File: src/rtl/program_loader_pkg.sv
// Shared loader definitions: FSM state encodings and the default
// terminator instruction.
package program_loader_pkg;

  typedef enum logic [2:0] {
    IDLE  = 3'd0,
    LOW   = 3'd1,
    HIGH  = 3'd2,
    WRITE = 3'd3,
    DONE  = 3'd4
  } state_t;

  localparam logic [15:0] HALT_WORD_DEF = 16'h0000;

endpackage

File: src/rtl/program_loader_byte_assembler.sv
// Little-endian byte pair capture; pair flags a complete word
// the cycle after the high byte lands.
module program_loader_byte_assembler #(
  parameter int NB_BYTE = 8
) (
  input  logic               clk,
  input  logic               rst_n,
  input  logic               cap_low,
  input  logic               cap_high,
  input  logic [NB_BYTE-1:0] rx_byte,
  output logic [NB_BYTE-1:0] low,
  output logic [NB_BYTE-1:0] high,
  output logic               pair
);

  always_ff @(posedge clk or negedge rst_n) begin
    if (!rst_n) begin
      low  <= '0;
      high <= '0;
      pair <= 1'b0;
    end else begin
      if (cap_low)
        low <= rx_byte;
      if (cap_high)
        high <= rx_byte;
      pair <= cap_high;
    end
  end

endmodule

File: src/rtl/program_loader.sv
// Loads instruction RAM from a byte stream, holding the CPU in
// reset until the halt word is written or the RAM fills.
module program_loader
  import program_loader_pkg::*;
#(
  parameter int NB_INSTRUCTION = 16,
  parameter int NB_BYTE        = 8,
  parameter int NB_ADDR        = 10,
  parameter int RAM_DEPTH      = 2**NB_ADDR,
  parameter logic [NB_INSTRUCTION-1:0] HALT_WORD =
    NB_INSTRUCTION'(HALT_WORD_DEF)
) (
  input  logic                      i_clock,
  input  logic                      i_reset,
  input  logic                      i_start,
  input  logic [NB_BYTE-1:0]        i_rx_data,
  input  logic                      i_rx_valid,
  output logic                      o_write_enable,
  output logic [NB_ADDR-1:0]        o_write_address,
  output logic [NB_INSTRUCTION-1:0] o_data,
  output logic                      o_busy,
  output logic                      o_done,
  output logic                      o_overflow,
  output logic                      o_cpu_reset
);

  localparam logic [NB_ADDR-1:0] LAST_ADDR =
    NB_ADDR'(RAM_DEPTH - 1);

  state_t state, next;
  logic [NB_ADDR-1:0] count;
  logic [NB_BYTE-1:0] low, high;
  logic [NB_INSTRUCTION-1:0] word;
  logic pair, ovf;
  logic cap_low, cap_high;
  logic clr, inc, set_ovf;

  program_loader_byte_assembler #(
    .NB_BYTE(NB_BYTE)
  ) u_asm (
    .clk     (i_clock),
    .rst_n   (i_reset),
    .cap_low (cap_low),
    .cap_high(cap_high),
    .rx_byte (i_rx_data),
    .low     (low),
    .high    (high),
    .pair    (pair)
  );

  assign word = {high, low};

  always_ff @(posedge i_clock or negedge i_reset) begin
    if (!i_reset) begin
      state <= IDLE;
      count <= '0;
      ovf   <= 1'b0;
    end else begin
      state <= next;
      if (clr)
        count <= '0;
      else if (inc)
        count <= count + 1'b1;
      if (clr)
        ovf <= 1'b0;
      else if (set_ovf)
        ovf <= 1'b1;
    end
  end

  always_comb begin
    next     = state;
    cap_low  = 1'b0;
    cap_high = 1'b0;
    clr      = 1'b0;
    inc      = 1'b0;
    set_ovf  = 1'b0;
    unique case (state)
      IDLE, DONE: begin
        if (i_start) begin
          clr  = 1'b1;
          next = LOW;
        end
      end
      LOW: begin
        if (i_rx_valid) begin
          cap_low = 1'b1;
          next    = HIGH;
        end
      end
      HIGH: begin
        if (i_rx_valid) begin
          cap_high = 1'b1;
          next     = WRITE;
        end
      end
      WRITE: begin
        if (word == HALT_WORD) begin
          next = DONE;
        end else if (count == LAST_ADDR) begin
          set_ovf = 1'b1;
          next    = DONE;
        end else begin
          // a byte arriving during the write starts the next word
          inc = 1'b1;
          if (i_rx_valid) begin
            cap_low = 1'b1;
            next    = HIGH;
          end else begin
            next = LOW;
          end
        end
      end
      default: next = IDLE;
    endcase
  end

  assign o_write_enable  = pair;
  assign o_write_address = count;
  assign o_data          = word;
  assign o_busy     = (state == LOW) || (state == HIGH)
                   || (state == WRITE);
  assign o_done     = (state == DONE);
  assign o_overflow = ovf;
  assign o_cpu_reset = (state != DONE);

endmodule

File: config.mk
export PLATFORM = ihp-sg13g2
export DESIGN_NAME = program_loader
export DESIGN_NICKNAME = d
export VERILOG_FILES = /design/src/rtl/program_loader_pkg.sv /design/src/rtl/program_loader_byte_assembler.sv /design/src/rtl/program_loader.sv
export SDC_FILE = /design/constraint.sdc
export NUM_CORES = 1
export LEC_CHECK = 0
export BUFFER_PORTS_ARGS = -buffer_cell sg13g2_buf_2
export CORE_AREA = 18 18 91 94
export DETAILED_ROUTE_END_ITERATION = 16
export DIE_AREA = 0 0 109 112
export PLACE_DENSITY = 0.9
export REMOVE_ABC_BUFFERS = 1
export SKIP_LAST_GASP = 1
export SYNTH_ARGS = -nofsm -noshare
export SYNTH_HDL_FRONTEND = slang
export SYNTH_SLANG_ARGS = --single-unit
File: constraint.sdc
create_clock -name i_clock -period 2.55 [get_ports i_clock]
set_input_delay 0.255 -clock i_clock [delete_from_list [all_inputs] [get_ports i_clock]]
set_output_delay 0.255 -clock i_clock [all_outputs]
set_load 0.1 [all_outputs]
* Word-level counts from Yosys, hierarchy flattened
Cells that the tools add are included.
Storage, ports and cells: flip-flop bits (word level) 31, input bits 12, output and inout port bits 31, word-level logic and storage cells 48
Cells by class: add/sub/neg operators 1, equality and inequality tests 9, muxes and demuxes 24, reductions and logical operators 8
Operators with widths (count):
- 10-bit 2-to-1 mux | 2
- 16-bit zero test | 1
- 3-bit 2-to-1 mux | 5
- 1-bit 2-to-1 mux | 14
- 3-bit one-hot mux with 4 select lines | 1
- 10-bit by 1-bit adder with 10-bit output, second input constant | 1
- 10-bit equality test, second input constant | 1
- 3-bit by 2-bit equality test with 1-bit output, second input constant | 2
- 2-bit inequality test, second input constant | 3
- 2-bit nonzero test | 2
- 3-bit by 1-bit equality test with 1-bit output, second input constant | 1
- 3-bit equality test, second input constant | 1
- 3-bit zero test | 1
- 3-bit inequality test, second input constant | 1
- 3-bit AND reduction | 1
- 1-bit logical OR | 2
- 2-bit 2-to-1 mux | 1
- 1-bit one-hot mux with 2 select lines | 1
- 2-bit OR reduction | 1

* Longest topological paths before layout
Gate-level depths: netlist (run 1).
depth in word-level cells 6, mapped depth 6, gate-level depth less buffers 4

* Modules after synthesis
A second synthesis (run 1) with hierarchy kept.
Unflattened totals: cells, all modules 140, area total of the unflattened synthesis 2830.5 µm²
By module, submodules not included:
- program_loader | instances 1, cells each 105, area an instance 1616.6 µm², sequential area each 685.8 µm²
- program_loader_byte_assembler | instances 1, cells each 35, area an instance 1213.8 µm², sequential area each 832.8 µm²

* Least setup slack after synthesis (run 1)
No wires, ideal clock.
path type register -> output, from register state[0], to output o_done, arrival 1435 ps, data required time 2295 ps, slack 860 ps, stages on the path, launching flop included 4, cells stage by stage dfrbpq_1 -> nor2_1 -> nand2_1 -> inv_1
On the way: cells in the longest elaborated chain, start to end 1
Ends and longest elaborated chain:
- start, declared | RTL line program_loader.sv:30 | state_t state, next;
- start signal, assigned | RTL line program_loader.sv:59 | state <= next;
- 3-bit equality test | RTL line program_loader.sv:123 | assign o_done = (state == DONE);
- end, declared | RTL line program_loader.sv:22 | output logic o_done,
No other way between the ends.

* Worst setup path in the final report (run 1)
from register count[3] (netlist: o_write_address[3]), to register u_asm.low[0]
On the way: cells in the longest elaborated chain, start to end 4
Ends and longest elaborated chain:
- start, declared | RTL line program_loader.sv:31 | logic [NB_ADDR-1:0] count;
- start signal, assigned | RTL line program_loader.sv:63 | count <= count + 1'b1;
- 10-bit equality test | RTL line program_loader.sv:100 | end else if (count == LAST_ADDR) begin
- 1-bit 2-to-1 mux | RTL line program_loader.sv:100
- 1-bit 2-to-1 mux | RTL line program_loader.sv:98 | if (word == HALT_WORD) begin
- 1-bit one-hot mux with 2 select lines | RTL line program_loader.sv:78 | unique case (state)
- end signal, assigned | RTL line program_loader_byte_assembler.sv:23 | low <= rx_byte;
- end, declared | RTL line program_loader_byte_assembler.sv:11 | output logic [NB_BYTE-1:0] low,
No other way between the ends. A chain may end at the register's enable or synchronous reset.

==> results.yml, run 1 <==
status:
  status: "finished clean"
die:
  row_count: 19
  die_w_um: 109
  core_area_mm2: 0.00521
  die_area_mm2: 0.0122
  die_height_um: 112
  start_util: 0.547
  tap_cells: 0
  io_pins: 43
sta:
  tightest_slew_ns: 0.774
  slew_viol_final: 0
  fmax_ghz: 0.650
  setup_violations: 0
  timing.slew.headroom: 0.691
  finClkSkew_ns: 0.00502
  holdWs_ns: 0.241
  fin_crit_sh: 0.603
  fin_setup_tns_ns: 0
  rsz0062_at_grt: "false"
  fin_crit_ns: 1.54
  drv_fanout: 0
  hold_violations: 0
route:
  topRoutingLayerUsed: "Metal5"
  dr.pass1.iters: 4
  ant_nets: 0
  wl_um: 5510
  wirelength_metal2_um: 2780
  wire_per_inst_um: 28.0
  wl_metal4_um: 59
  avgViaCountPerCell: 6.55
  vias: 1291
  dr_wl_metal3_um: 2670
  drc: 0
  drt_iter0_drc: 72
cts:
  cts_resized: 0
  cts_max_path_buffers: 2
  clk_latency_ns: 0.21
  cts_max_level: 3
  clk_pin_slew_worst_paths_ns: 0.04
  cts_buffers: 9
  root_buffer: "buf_4"
  postCtsSetupBuffers: 0
  cts_hold_buf: 0
  cts.sinks: 31
  cts_tree: "done"
cells_and_area:
  seq_area_mm2: 0.00152
  fin_area_mm2: 0.00333
  n_fill_cell: 252
  finalNetCount: 210
  drive_gt1_frac: 0.299
  area_growth_pct: 17.0
  final_common_cell: "buf_2"
  antenna_cells: 0
  multiInputGateArea_mm2: 0.00114
  mostFrequentLayoutCells: "buf_2 (42), dfrbpq_1 (31), mux2_1 (23)"
placed_design:
  numPortBuffers: 42
  postPlaceCellArea_mm2: 0.00319
  dp_hpwl_um: 4310
  gp_congestion: 0.571
critical_path:
  worstPathArrival_ns: 1.63
  critPathRequiredTime_ns: 2.64
  path_class: "reg -> reg"
  worst_setup_path_end_kind: "register"
  crit_fanout: 8
  startpoint_type: "register"
  crit_chain: "and3_2, and3_1, a221oi_1, mux2_1"
  max_stage_delay_ns: 0.63
  crit_path_top_delay_cell: "a221oi_1"
  critPathBufInv: 0
  path_delay_family: "compound AO/OA/AOI/OAI gates"
logic_synthesis:
  ys_types: 26
  ys_seq_area_frac: 0.533
  synth-seq-cells: 31
  synth_area_mm2: 0.00285
  avgSynthCellArea_um2: 20.0
  synth_cells: 142
  yosys_warnings: 1
run:
  drv_cap: 0
grt:
  grtUsageTotal: 0.0683
  grt_pass1_wl_um: 9080
  grt-ovfl-total: 0
  grt_antenna_before_repair: 0
  grt_pass1_vias: 1349
  grt_max_degree: 9
hold_path:
  hold_class: "in -> reg"
power_and_ir_drop:
  p_leak_nw: 138
  ir_drop_uv: 4350
  p_per_area_mw_per_mm2: 647
[per-stage QoR]
| stage | cells | setup slack [ns] | power (mW) | util |
|---|---|---|---|---|
| 2_1_floorplan | 133 | 0.581 | 1.70 | - |
| 3_3_place_gp | 187 | 1.06 | 1.90 | 0.613 |
| 3_5_place_dp | 187 | 1.04 | 1.92 | 0.613 |
| 4_1_cts | 197 | 1.02 | 2.16 | 0.640 |
| 5_1_grt | 197 | 0.924 | 2.23 | 0.640 |
| 6_report | 197 | 1.01 | 2.15 | 0.640 |
[report_power, final]
group / switching [mW] / total, mW / internal [mW]
registers: 0.100 / 0.980 / 0.880
logic: 0.702 / 0.932 / 0.229
clock network: 0.111 / 0.241 / 0.130
[cell type report]
| type | instances | share of cell area |
|---|---|---|
| Sequential cell | 31 | 0.456 |
| Multi-Input combinational cell | 89 | 0.341 |
| Timing Repair Buffer | 54 | 0.141 |
| Clock buffer | 9 | 0.0392 |
| Inverter | 13 | 0.0213 |
| Clock inverter | 1 | 0.00163 |
[cell usage after synthesis]
cell,n,area share
nand4_1,11,0.042
a221oi_1,2,0.010
a21oi_1,8,0.025
mux2_1,23,0.15
buf_2,1,0.0032
buf_1,3,0.0076
nand2_1,6,0.015
nor2b_2,1,0.0045
and2_2,1,0.0038
dfrbpq_1,31,0.53
nand3_1,3,0.0096
a22oi_1,3,0.011
buf_8,2,0.017
nor4_1,1,0.0038
buf_4,3,0.015
nor2b_1,1,0.0032
nand2b_1,1,0.0032
nor4_2,4,0.031
and4_1,3,0.015
a21o_1,3,0.013
and3_2,2,0.0089
and3_1,3,0.013
and2_1,5,0.016
nor2_1,5,0.013
inv_1,13,0.025
o21ai_1,3,0.0096
[sequential cells by signal (all words and copies together), names as in the netlist]
register,cells
u_asm.low,8
o_overflow,1
state,3
u_asm.high,8
u_asm.pair,1
o_write_address,10
[logic make-up (layout without fill, tap and decap cells)]
group                  Yosys count  in the layout  synth area share
and+or+nand+nor                 47             47             0.182
DFF                             31             31             0.533
muxes                           23             23             0.147
buffers and inverters           22             77            0.0676
AOI/OAI and AO/OA               19             19            0.0701
[routing by layer]
layer / track usage / vias up
Metal5: 0 / -
Metal4: 0.00121 / 2
Metal3: 0.113 / 25
Metal2: 0.167 / 620
Metal1: - / 644
[path summary, 6_finish.rpt]
path,start,to,slack [ns],cells past startpoint
setup / recovery,o_write_address[3],u_asm.low[0],1.01,4
hold / removal,i_rx_data[4],u_asm.low[4],0.24,2
setup reg to reg,o_write_address[3],u_asm.low[0],1.01,4
hold reg to reg,o_overflow,o_overflow,0.28,2
max in group asynchronous,i_reset,o_write_address[2],1.99,2
min in group asynchronous,i_reset,u_asm.low[2],0.25,1
Power figures use the tool's default switching activity.
==> run 2: changes to the inputs <==
--- a/config.mk
+++ b/config.mk
@@ -5,11 +5,12 @@
 export SDC_FILE = /design/constraint.sdc
 export NUM_CORES = 1
 export LEC_CHECK = 0
+export ABC_AREA = 1
 export BUFFER_PORTS_ARGS = -buffer_cell sg13g2_buf_2
 export CORE_AREA = 18 18 91 94
 export DETAILED_ROUTE_END_ITERATION = 16
 export DIE_AREA = 0 0 109 112
-export PLACE_DENSITY = 0.9
+export PLACE_DENSITY = 0.88
 export REMOVE_ABC_BUFFERS = 1
 export SKIP_LAST_GASP = 1
 export SYNTH_ARGS = -nofsm -noshare
==> constraint.sdc (replaced) <==
create_clock -name i_clock -period 1.5 [get_ports i_clock]
set_input_delay 0.15 -clock i_clock [delete_from_list [all_inputs] [get_ports i_clock]]
set_output_delay 0.15 -clock i_clock [all_outputs]
set_load 0.1 [all_outputs]
==> run 2 against run 1 <==
Compared with the run above: worst hold slack lost 0.13 ns; sequential power rose by 71%; non-clock buffer count grew 3; design area shrank 0.22%; critical path depth is 5 higher; total power is 80% higher; core utilization fell by 0.14 points; clock skew decreased by 0.0013 ns; register-to-register slack got worse by 0.87 ns; sequential cell count unchanged; die area is the same; first-iteration DRC count increased by 18%; critical endpoint unchanged; highest routed layer is now Metal4.
==> results.yml, run 2 <==
status:
  status: "finished clean"
critical_path:
  worstPathArrival_ns: 1.45
  crit_fanout: 8
  startpoint_type: "register"
  path_class: "reg -> reg"
  worst_setup_path_end_kind: "register"
  critPathRequiredTime_ns: 1.59
sta:
  holdWs_ns: 0.110
  timing.slew.headroom: 0.887
  rsz0062_at_grt: "false"
  tightest_slew_ns: 0.284
  finClkSkew_ns: 0.00372
  drv_fanout: 0
  fmax_ghz: 0.735
  fin_crit_ns: 1.36
  setup_violations: 0
  slew_viol_final: 0
  hold_violations: 0
  fin_crit_sh: 0.908
cts:
  cts.sinks: 31
  cts_max_path_buffers: 2
  clk_latency_ns: 0.21
  root_buffer: "buf_4"
  cts_buffers: 9
  clk_pin_slew_worst_paths_ns: 0.04
  cts_max_level: 3
  cts_tree: "done"
  cts_hold_buf: 0
die:
  tap_cells: 0
  io_pins: 43
  start_util: 0.525
  die_area_mm2: 0.0122
  row_count: 19
  die_height_um: 112
  core_area_mm2: 0.00521
  die_w_um: 109
route:
  avgViaCountPerCell: 5.63
  drt_iter0_drc: 85
  vias: 1301
  wirelength_metal2_um: 2750
  ant_nets: 0
  dr_wl_metal3_um: 1990
  wl_um: 4980
  drc: 0
  wire_per_inst_um: 21.5
  wl_metal4_um: 233
  dr.pass1.iters: 4
power_and_ir_drop:
  swShare: 0.440
  p_int_mw: 2.18
  netSwitchingPower_mw: 1.71
  p_per_area_mw_per_mm2: 1170
  p_leak_nw: 134
  p_total_mw: 3.88
  p_seq_frac: 0.431
  ir_drop_uv: 11400
  p_comb_frac: 0.465
  p_clk_frac: 0.104
logic_synthesis:
  synth-seq-cells: 31
  ys_seq_area_frac: 0.556
  synth_area_leader_cell: "dfrbpq_1"
  synthTopCellsByCount: "nand2_1 (38), dfrbpq_1 (31), nand3_1 (20)"
  netlist.area_leader.share: 0.556
  synth_area_leaders: "dfrbpq_1 (56%), nand2_1 (10%), nand3_1 (6.6%)"
  synth_area_mm2: 0.00273
  synth_cells: 167
  ys_types: 23
  ys.flop_type: "dfrbpq_1"
  yosys_warnings: 1
  yosysMostFrequentCell: "nand2_1"
  avgSynthCellArea_um2: 16.4
grt:
  grt_antenna_before_repair: 0
  grt_max_degree: 9
  grt-ovfl-total: 0
  grt_pass1_wl_um: 7810
  grt_pass1_vias: 1290
  grtUsageTotal: 0.0587
cells_and_area:
  final_common_cell: "buf_2"
  antenna_cells: 0
  largest_reg_flops: 10
  drive_gt1_frac: 0.264
  seq_area_mm2: 0.00152
  area_growth_pct: 21.7
  multiInputGateArea_mm2: 0.00106
  finalNetCount: 244
  mostFrequentLayoutCells: "buf_2 (44), nand2_1 (38), dfrbpq_1 (31)"
  n_fill_cell: 278
hold_path:
  hold_class: "in -> reg"
placed_design:
  numPortBuffers: 42
  dp_hpwl_um: 3930
  gp_congestion: 0.497
run:
  drv_cap: 0
## run 2: what timing repair did
item	in CTS	in global routing
setup endpoints to repair	0	14
setup buffers	0	3
gates resized for setup	0	2
## run 2: final timing paths
path / start / endpoint / slack, ns / depth (start not counted)
min: i_rx_data[3] / u_asm.low[3] / 0.11 / 3
max reg2reg: o_write_address[0] / u_asm.low[0] / 0.14 / 9
max in group asynchronous: i_reset / state[0] / 0.86 / 3
min in group asynchronous: i_reset / u_asm.high[3] / 0.18 / 1
min reg2reg: o_overflow / o_overflow / 0.28 / 2
max: o_write_address[0] / u_asm.low[0] / 0.14 / 9
## run 2: kinds of logic (layout without fill, tap and decap cells)
family,Yosys count,count (layout),synth area share
AO/OA/AOI/OAI,12,12,0.0412
XOR/XNOR,6,6,0.0319
buffers and inverters,21,85,0.0545
flip-flops,31,31,0.556
multiplexers,6,6,0.0399
AND/OR/NAND/NOR,91,91,0.276
## run 2: per-stage QoR
step	instances	setup WS (ns)	util	area (um2)	TNS, ns
floorplan	164	-0.223	-	2690	-3.03
global placement	218	0.135	0.606	3160	0
detailed placement	218	0.0454	0.606	3160	0
CTS	228	0.0351	0.633	3290	0
global route	231	0.0102	0.638	3320	0
finish	231	0.139	0.638	3320	0
## run 2: final cells by class
cell class / count / share of cell area
Clock inverter: 1 / 0.00164
Inverter: 18 / 0.0311
Clock buffer: 9 / 0.0393
Multi-Input combinational cell: 115 / 0.320
Sequential cell: 31 / 0.457
Timing Repair Buffer: 57 / 0.151
## run 2: worst max-delay path, cell delays in order, from the launching register on
cell      delay [ns]
dfrbpq_1        0.21
nand2_2         0.09
nor3_2          0.11
nand3_1         0.13
nor3_2          0.13
nand3_1         0.17
nand3_1         0.12
buf_4           0.14
nand3_1         0.08
nand2_1         0.06
## run 2: per-layer routing
| metal | GRT usage | part of all wire | vias to the layer above |
|---|---|---|---|
| Metal2 | 0.165 | 0.55 | 562 |
| Metal1 | - | - | 695 |
| Metal5 | 0 | 0 | - |
| Metal4 | 0 | 0.047 | 0 |
| Metal3 | 0.0823 | 0.40 | 44 |
## run 2: power groups by stage
stage | Sequential (mW) | Clock (mW) | Combinational [mW]
final | 1.68 | 0.402 | 1.81
after CTS | 1.68 | 0.411 | 1.81
after detailed placement | 1.69 | 0 | 1.80
after global placement | 1.68 | 0 | 1.79
after floorplan | 2.56 | 0 | 0.522
after global routing | 1.70 | 0.448 | 1.90
==> run 3: changes to the inputs <==
--- a/config.mk
+++ b/config.mk
@@ -10,6 +10,7 @@
 export CORE_AREA = 18 18 91 94
 export DETAILED_ROUTE_END_ITERATION = 16
 export DIE_AREA = 0 0 109 112
+export GPL_TIMING_DRIVEN = 0
 export PLACE_DENSITY = 0.88
 export REMOVE_ABC_BUFFERS = 1
 export SKIP_LAST_GASP = 1
==> run 3 against run 2 <==
Compared with the run above: fmax is 5.1% lower; sequential share of layout area fell by 1.0 points; clock power about the same; first-iteration DRC count grew 2.4%; critical endpoint is now o_write_address[5]; register-to-register slack got worse by 0.07 ns; non-clock buffer count is 11 higher; clock-buffer cell count stayed put; die area is the same; global-route usage grew 0.84 points; core utilization rose by 1.6 points.
==> results.yml, run 3 (synthesis results as in run 2) <==
cts:
  cts_tree: "done"
  cts_buffers: 9
  cts_max_path_buffers: 2
  clk_latency_ns: 0.22
  cts.sinks: 31
  clk_pin_slew_worst_paths_ns: 0.04
  root_buffer: "buf_4"
  cts_hold_buf: 0
  cts_max_level: 3
route:
  vias: 1364
  wl_um: 5610
  drc: 0
  avgViaCountPerCell: 5.64
  drt_iter0_drc: 87
  wire_per_inst_um: 23.2
  dr.pass1.iters: 4
  ant_nets: 0
grt:
  grt_antenna_before_repair: 0
  grt_max_degree: 9
  grt_pass1_wl_um: 8740
  grt_pass1_vias: 1361
  grtUsageTotal: 0.0671
  grt-ovfl-total: 0
sta:
  fmax_ghz: 0.697
  rsz0062_at_grt: "true"
  hold_violations: 0
  timing.slew.headroom: 0.898
  tightest_slew_ns: 0.255
  slew_viol_final: 0
  drv_fanout: 0
  setup_violations: 0
  fin_crit_ns: 1.43
  finClkSkew_ns: 0.00604
  fin_crit_sh: 0.956
critical_path:
  crit_fanout: 8
  worstPathArrival_ns: 1.52
  path_class: "reg -> reg"
  critPathRequiredTime_ns: 1.59
  startpoint_type: "register"
  path_delay_family: "simple AND/OR/NAND/NOR gates"
  max_stage_delay_ns: 0.21
  crit_path_top_delay_cell: "dfrbpq_2"
  crit_chain: "inv_1, nor3_2, nand3_1, buf_1, nor3_2, nand3_1, nand2_2, inv_4, buf_2, nor2_2, nand2_1, nand2_1"
  critPathBufInv: 4
  worst_setup_path_end_kind: "register"
cells_and_area:
  mostFrequentLayoutCells: "buf_2 (45), nand2_1 (38), dfrbpq_1 (29)"
  largest_reg_flops: 10
  finalNetCount: 255
  final_common_cell: "buf_2"
  drive_gt1_frac: 0.269
  antenna_cells: 0
  final_core_util: 0.654
  area_growth_pct: 24.7
  n_fill_cell: 256
placed_design:
  numPortBuffers: 42
  dp_hpwl_um: 4080
  gp_congestion: 0.496
die:
  core_area_mm2: 0.00521
  die_area_mm2: 0.0122
  die_height_um: 112
  start_util: 0.525
  tap_cells: 0
  row_count: 19
  io_pins: 43
  die_w_um: 109
run:
  drv_cap: 0
power_and_ir_drop:
  p_per_area_mw_per_mm2: 1150
  ir_drop_uv: 11500
  p_leak_nw: 133
  p_total_mw: 3.92
hold_path:
  hold_class: "in -> reg"
status:
  status: "finished clean"
run 3: timing repair:
| action | in CTS | in global routing |
|---|---|---|
| gates resized for setup | 0 | 7 |
| setup buffers | 12 | 5 |
| pin swaps | 6 | 5 |
| setup endpoints to repair | 14 | 15 |
run 3: area by class of cell:
type                            count  area (um2)  share of cell area
Sequential cell                    31        1520               0.447
Timing Repair Buffer               68         575               0.169
Multi-Input combinational cell    115        1070               0.313
Clock buffer                        9         131              0.0384
Clock inverter                      1        5.44             0.00160
Inverter                           18         105              0.0309
run 3: worst paths after layout:
check / from / end / slack [ns] / cells after the start
min in group asynchronous: i_reset / u_asm.low[6] / 0.30 / 2
max: o_write_address[2] / o_write_address[5] / 0.07 / 12
min reg2reg: o_overflow / o_overflow / 0.30 / 2
min: i_rx_data[1] / u_asm.low[1] / 0.1 / 3
max reg2reg: o_write_address[2] / o_write_address[5] / 0.07 / 12
max in group asynchronous: i_reset / u_asm.low[4] / 0.65 / 4
run 3: routing by layer:
metal / GRT usage / share of wire / wire (um)
Metal2: 0.195 / 0.56 / 3130
Metal3: 0.0881 / 0.39 / 2180
Metal4: 0.00202 / 0.053 / 299
Metal5: 0 / 0 / 0
run 3: through the flow:
stage / std cells / setup TNS, ns / worst slack, ns / hold WS [ns] / cell area, um2
2_1_floorplan: 164 / -3.03 / -0.223 / 0.247 / 2690
3_3_place_gp: 206 / -0.606 / -0.0768 / 0.277 / 3070
3_5_place_dp: 216 / -0.912 / -0.135 / 0.279 / 3140
4_1_cts: 238 / 0 / 0.00871 / 0.0934 / 3360
5_1_grt: 242 / -0.0555 / -0.0259 / 0.0790 / 3410
6_report: 242 / 0 / 0.0658 / 0.0999 / 3410
run 3: tightest hold or removal path: stages:
cell and delay (ns):
buf_2 0.06, nand2_1 0.04, nand2_1 0.04
run 3: where the power goes:
| group | total, mW | internal [mW] | switching, mW |
|---|---|---|---|
| logic | 1.83 | 0.424 | 1.41 |
| clock network | 0.405 | 0.221 | 0.184 |
| registers | 1.68 | 1.54 | 0.138 |
